==> config.mk <==
export PLATFORM = ihp-sg13g2
export DESIGN_NAME = alu_issue_ctrl
export DESIGN_NICKNAME = d
export VERILOG_FILES = /design/src/rtl/alu_issue_ctrl.sv
export SDC_FILE = /design/constraint.sdc
export NUM_CORES = 2
export LEC_CHECK = 0
export BUFFER_PORTS_ARGS = -buffer_cell sg13g2_buf_4
export CAP_MARGIN = 20
export CORE_MARGIN = 20
export CORE_UTILIZATION = 35
export CTS_BUF_LIST = sg13g2_buf_4 sg13g2_buf_8 sg13g2_buf_16
export CTS_CLUSTER_DIAMETER = 200
export DETAILED_ROUTE_END_ITERATION = 10
export GPL_TIMING_DRIVEN = 0
export PLACE_DENSITY = 0.51
export RECOVER_POWER = 100
export SETUP_SLACK_MARGIN = 0.3
export SYNTH_ARGS = -nofsm -noshare
export SYNTH_HDL_FRONTEND = slang
export SYNTH_SLANG_ARGS = --single-unit
export TNS_END_PERCENT = 30
==> constraint.sdc <==
create_clock -name clk -period 1.7 [get_ports clk]
set_input_delay 0.425 -clock clk [delete_from_list [all_inputs] [get_ports clk]]
set_output_delay 0.425 -clock clk [all_outputs]
set_load 0.02 [all_outputs]
==> src/rtl/alu_issue_ctrl.sv <==
// alu_issue_ctrl: single-issue execute controller wrapped around a registered ALU.
// Reads operands from a local register file, issues them to the ALU, then writes the result back.
module alu_issue_ctrl #(
    parameter int  NREGS = 16,
    parameter int  W     = 32,
    localparam int AW    = $clog2(NREGS)
) (
    input  logic          clk,
    input  logic          rst_n,
    input  logic          instr_valid,
    output logic          instr_ready,
    input  logic [3:0]    instr_funct,
    input  logic [AW-1:0] instr_rd,
    input  logic [AW-1:0] instr_rs,
    input  logic [AW-1:0] instr_rt,
    input  logic [4:0]    instr_shamt,
    input  logic          ld_en,
    input  logic [AW-1:0] ld_addr,
    input  logic [W-1:0]  ld_data,
    output logic [W-1:0]  alu_a,
    output logic [W-1:0]  alu_b,
    output logic [4:0]    alu_shamt,
    output logic [3:0]    alu_funct,
    input  logic [W-1:0]  alu_out,
    output logic          wb_valid,
    output logic [AW-1:0] wb_rd,
    output logic [W-1:0]  wb_data,
    output logic          illegal,
    input  logic [AW-1:0] dbg_addr,
    output logic [W-1:0]  dbg_data
);

    typedef enum logic [1:0] {IDLE, ISSUE, CAPTURE} state_t;

    state_t        state, state_nxt;
    logic [AW-1:0] rd_q;
    logic [W-1:0]  regs [NREGS];
    logic          accept, legal, issue, wb_fire;

    always_ff @(posedge clk or negedge rst_n) begin
        if (!rst_n) state <= IDLE;
        else        state <= state_nxt;
    end

    always_comb begin
        state_nxt = state;
        case (state)
            IDLE:    if (issue) state_nxt = ISSUE;
            ISSUE:   state_nxt = CAPTURE;
            CAPTURE: state_nxt = IDLE;
            default: state_nxt = IDLE;
        endcase
    end

    always_comb begin
        instr_ready = (state == IDLE);
        accept      = instr_valid && instr_ready;
        legal       = (instr_funct <= 4'd8);
        issue       = accept && legal;
        wb_fire     = (state == CAPTURE);
    end

    // Operands sample the pre-edge register file, so a same-edge ld is not forwarded.
    always_ff @(posedge clk or negedge rst_n) begin
        if (!rst_n) begin
            alu_a     <= '0;
            alu_b     <= '0;
            alu_funct <= '0;
            alu_shamt <= '0;
            rd_q      <= '0;
        end else if (issue) begin
            alu_a     <= regs[instr_rs];
            alu_b     <= regs[instr_rt];
            alu_funct <= instr_funct;
            alu_shamt <= instr_shamt;
            rd_q      <= instr_rd;
        end
    end

    always_ff @(posedge clk or negedge rst_n) begin
        if (!rst_n) begin
            wb_valid <= 1'b0;
            wb_rd    <= '0;
            wb_data  <= '0;
            illegal  <= 1'b0;
        end else begin
            wb_valid <= wb_fire;
            illegal  <= accept && !legal;
            if (wb_fire) begin
                wb_rd   <= rd_q;
                wb_data <= alu_out;
            end
        end
    end

    // R0 is never written after reset, so it reads as zero everywhere.
    // Write-back is the later assignment and therefore wins over ld on a collision.
    always_ff @(posedge clk or negedge rst_n) begin
        if (!rst_n) begin
            for (int i = 0; i < NREGS; i++) regs[i] <= '0;
        end else begin
            if (ld_en && ld_addr != '0) regs[ld_addr] <= ld_data;
            if (wb_fire && rd_q != '0)  regs[rd_q]    <= alu_out;
        end
    end

    assign dbg_data = regs[dbg_addr];

endmodule

==> key figures <==
Yosys
  • Main synth FF type: dfrbpq_1
  • Post-Synthesis Cell Area: 77200 um2
  • Avg Inst Size Synth: 17.7 um2
  • Seq cells post-synth: 597
  • Ys Warns: 1
  • Post-synthesis cell type count: 29
  • Share of the yosys chip area belonging to registers: 0.379
  • Cells after synthesis: 4351
  • Net count after synthesis: 4448

CTS
  • Clk sinks: 597
  • TritonCTS clock tree: built
  • Clock Tree Buf Depth: 3
  • Clock latency on the worst-skew pair: 0.37 ns
  • Inserted Clock Buffers: 92
  • Clk pin slew, worst setup/hold paths: 0.02 ns
  • H-tree levels: 4
  • Root Buffer: buf_16

Power and ir drop
  • Switching fraction of total power: 0.281
  • Maximum VDD drop: 20200 uV
  • Power per cell area: 609 nW/um2
  • Power share of the combinational group: 0.276
  • Clock power frac: 0.225
  • Cell-internal power: 42800 uW
  • Flop pwr share: 0.499
  • Pleak: 8.47 uW
  • Sw power: 16700 uW

Layout
  • # diodes: 0
  • Share of cells above drive strength 1: 0.220
  • Layout net count: 5392
  • Area grow syn2layout: 26.7%
  • Fillcell total: 12700
  • FF/Latch Area: 29200 um2
  • Multi-input logic area: 38700 um2

Min path
  • Hold Path Class: input port to flip-flop

Worst setup path
  • Flop2flop setup slack: -0.33 ns
  • WP data required: 1.27 ns
  • Crit. End Element: primary output
  • Worst-path maximum fanout: 8
  • Crit Path Category: input port to primary output
  • Buf/Inv on CP: 4
  • CP Launch Type: input port
  • CP max stage cell: o21ai_1
  • Crit path max-delay family: buffers and inverters
  • Critical path, cell by cell: buf_2, inv_1, buf_1, a221oi_1, nor2_1, o21ai_1, buf_4
  • Worst Path Arrival: 1.86 ns
  • CP max stage delay: 0.36 ns

Timing
  • Crit path time final: 2.28 ns
  • Worst slew pin tran: 0.536 ns
  • Final Hold Vio Count: 0
  • Max_slew headroom: 0.786
  • Final Worst Setup Slack: -0.583 ns
  • RSZ-0062 raised after global routing: true
  • Setup Skew: 0.0218 ns
  • Pins over their fanout limit: 1
  • Max-slew violations: 0
  • Min Hold Slack: 0.229 ns
  • Final Cycle Share: 1.34
  • Fmax: 0.438 GHz
  • Final Setup Violations: 563

Die
  • Die Area: 260000 um2
  • Core box area: 218000 um2
  • Rows: 123
  • I/O pin total: 241
  • Initial Util: 0.354
  • # Taps: 0
  • Die width: 510 um
  • Die Height: 510 um

Status
  • Status: finished, violations left
  • Violated checks: max-fanout violations, negative setup slack

Drt
  • Routed Antenna Nets: 0
  • Initial DRC count: 5015
  • Total wire length: 364000 um
  • Routed WL per cell: 68.7 um
  • DRC: 0
  • Via density: 8.19
  • Drt first pass iters: 5
  • Vias: 43400

Job
  • Max-cap viol count: 0

Placed design
  • Post-place setup slack: -2.19 ns
  • Port buffer count: 161
  • Routability cong.: 0.576
  • Post-DP HPWL: 296000 um

GRT
  • GRT Util Overall: 0.175
  • First-pass GRT wire length: 459000 um
  • Vias in the first global route: 39700
  • Initial antenna violation count: 2
  • Pin count of the biggest net entering global routing: 17
  • Total congestion overflow: 0
cells in the mapped netlist, types with 33 or more instances:
master / n / area, um2
o21ai_1: 474 / 4300
buf_2: 74 / 671
dfrbpq_1: 597 / 29200
mux2_1: 201 / 3650
nand3_1: 71 / 644
nand2_2: 59 / 642
nor2_1: 267 / 1940
a21oi_1: 707 / 6410
nor2b_1: 489 / 4440
mux4_1: 266 / 10100
buf_16: 35 / 1590
a22oi_1: 92 / 998
nand2b_1: 89 / 807
nand2_1: 406 / 2950
buf_1: 102 / 740
buf_8: 214 / 5050
buf_4: 117 / 1700
a221oi_1: 33 / 479
state kept, by name, summed over array words and instances (netlist names):
signal / cells
alu_shamt: 5
rd_q: 4
regs: 480
state: 2
alu_funct: 4
wb_valid: 1
illegal: 1
wb_rd: 4
wb_data: 32
alu_b: 32
alu_a: 32
worst min-delay path: stages:
cell     delay (ns)
buf_4          0.06
nand2_1        0.03
o21ai_1        0.04
path summary, 6_finish.rpt:
path                       depth (start not counted)              endpoint            startpoint
max                                                7          dbg_data[11]           dbg_addr[3]
min                                                3   rd_q[3]$_DFFE_PN0P_           instr_rd[3]
max reg2reg                                       11    regs[84]$_DFF_PN0_  state[0]$_DFFE_PN0P_
min reg2reg                                        1  state[1]$_DFFE_PN0P_  state[1]$_DFFE_PN0P_
max in group asynchronous                          6    regs[83]$_DFF_PN0_                 rst_n
min in group asynchronous                          3   regs[436]$_DFF_PN0_                 rst_n
through the flow:
step / power, uW / std cells / setup TNS (ns) / utilization / area, um2
2_1_floorplan: 38400 / 4351 / 0 / - / 77500
3_3_place_gp: 44600 / 4512 / -1968.16 / 0.366 / 79800
3_5_place_dp: 45000 / 5067 / -393.95 / 0.385 / 83900
4_1_cts: 58700 / 5227 / -43.58 / 0.430 / 93800
5_1_grt: 61000 / 5299 / -131.02 / 0.448 / 97700
6_report: 59500 / 5299 / -67.64 / 0.448 / 97700
layout by cell type, fill, tap and decap left out, drive strengths merged:
cell    Yosys  layout
nor3       12      12
nand3b      2       2
nor2      273     273
nand3      71      71
nor4        2       2
buf       542    1490
nand2     465     465
o21ai     474     474
a221oi     33      33
nand4      13      13
nand2b     93      93
mux4      266     266
a22oi      92      92
nor2b     489     489
a21oi     707     707
mux2      201     201
dfrbpq    597     597
inv         6       6
or4        13      13
cells by family after synthesis:
family | share of synthesized area
muxes | 0.179
AOI/OAI and AO/OA | 0.158
DFF | 0.379
buffers and inverters | 0.127
and+or+nand+nor | 0.157
power groups by stage:
stage | Combinational, uW | Sequential, uW | Clock [uW]
after floorplan | 10100 | 28300 | 0
after global placement | 14700 | 29900 | 0
after detailed placement | 15400 | 29500 | 0
after CTS | 16100 | 29400 | 13200
after global routing | 17300 | 30000 | 13800
final | 16400 | 29700 | 13400
layout make-up:
type	count	share of cell area
repair buffers	850	0.135
flip-flops and latches	597	0.299
plain buffers	542	0.124
inverters	6	0.000650
clock buffers	98	0.0453
multi-input cells	3206	0.396
what timing repair did:
| action | 4_1_cts | 5_1_grt |
|---|---|---|
| gates resized for setup | 664 | 576 |
| hold buffers | 0 | 0 |
| setup endpoints to repair | 751 | 788 |
| pin swaps | 90 | 98 |
| setup buffers | 62 | 72 |
routing by layer:
layer	part of all wire	global-route usage	vias up	routed length (um)
Metal5	0.026	0.0116	-	9470
Metal4	0.13	0.0452	460	47800
Metal3	0.45	0.289	3646	163000
Metal2	0.40	0.365	21200	144000
Metal1	-	-	18100	-
Note: power is estimated with default switching activity, not from simulation.
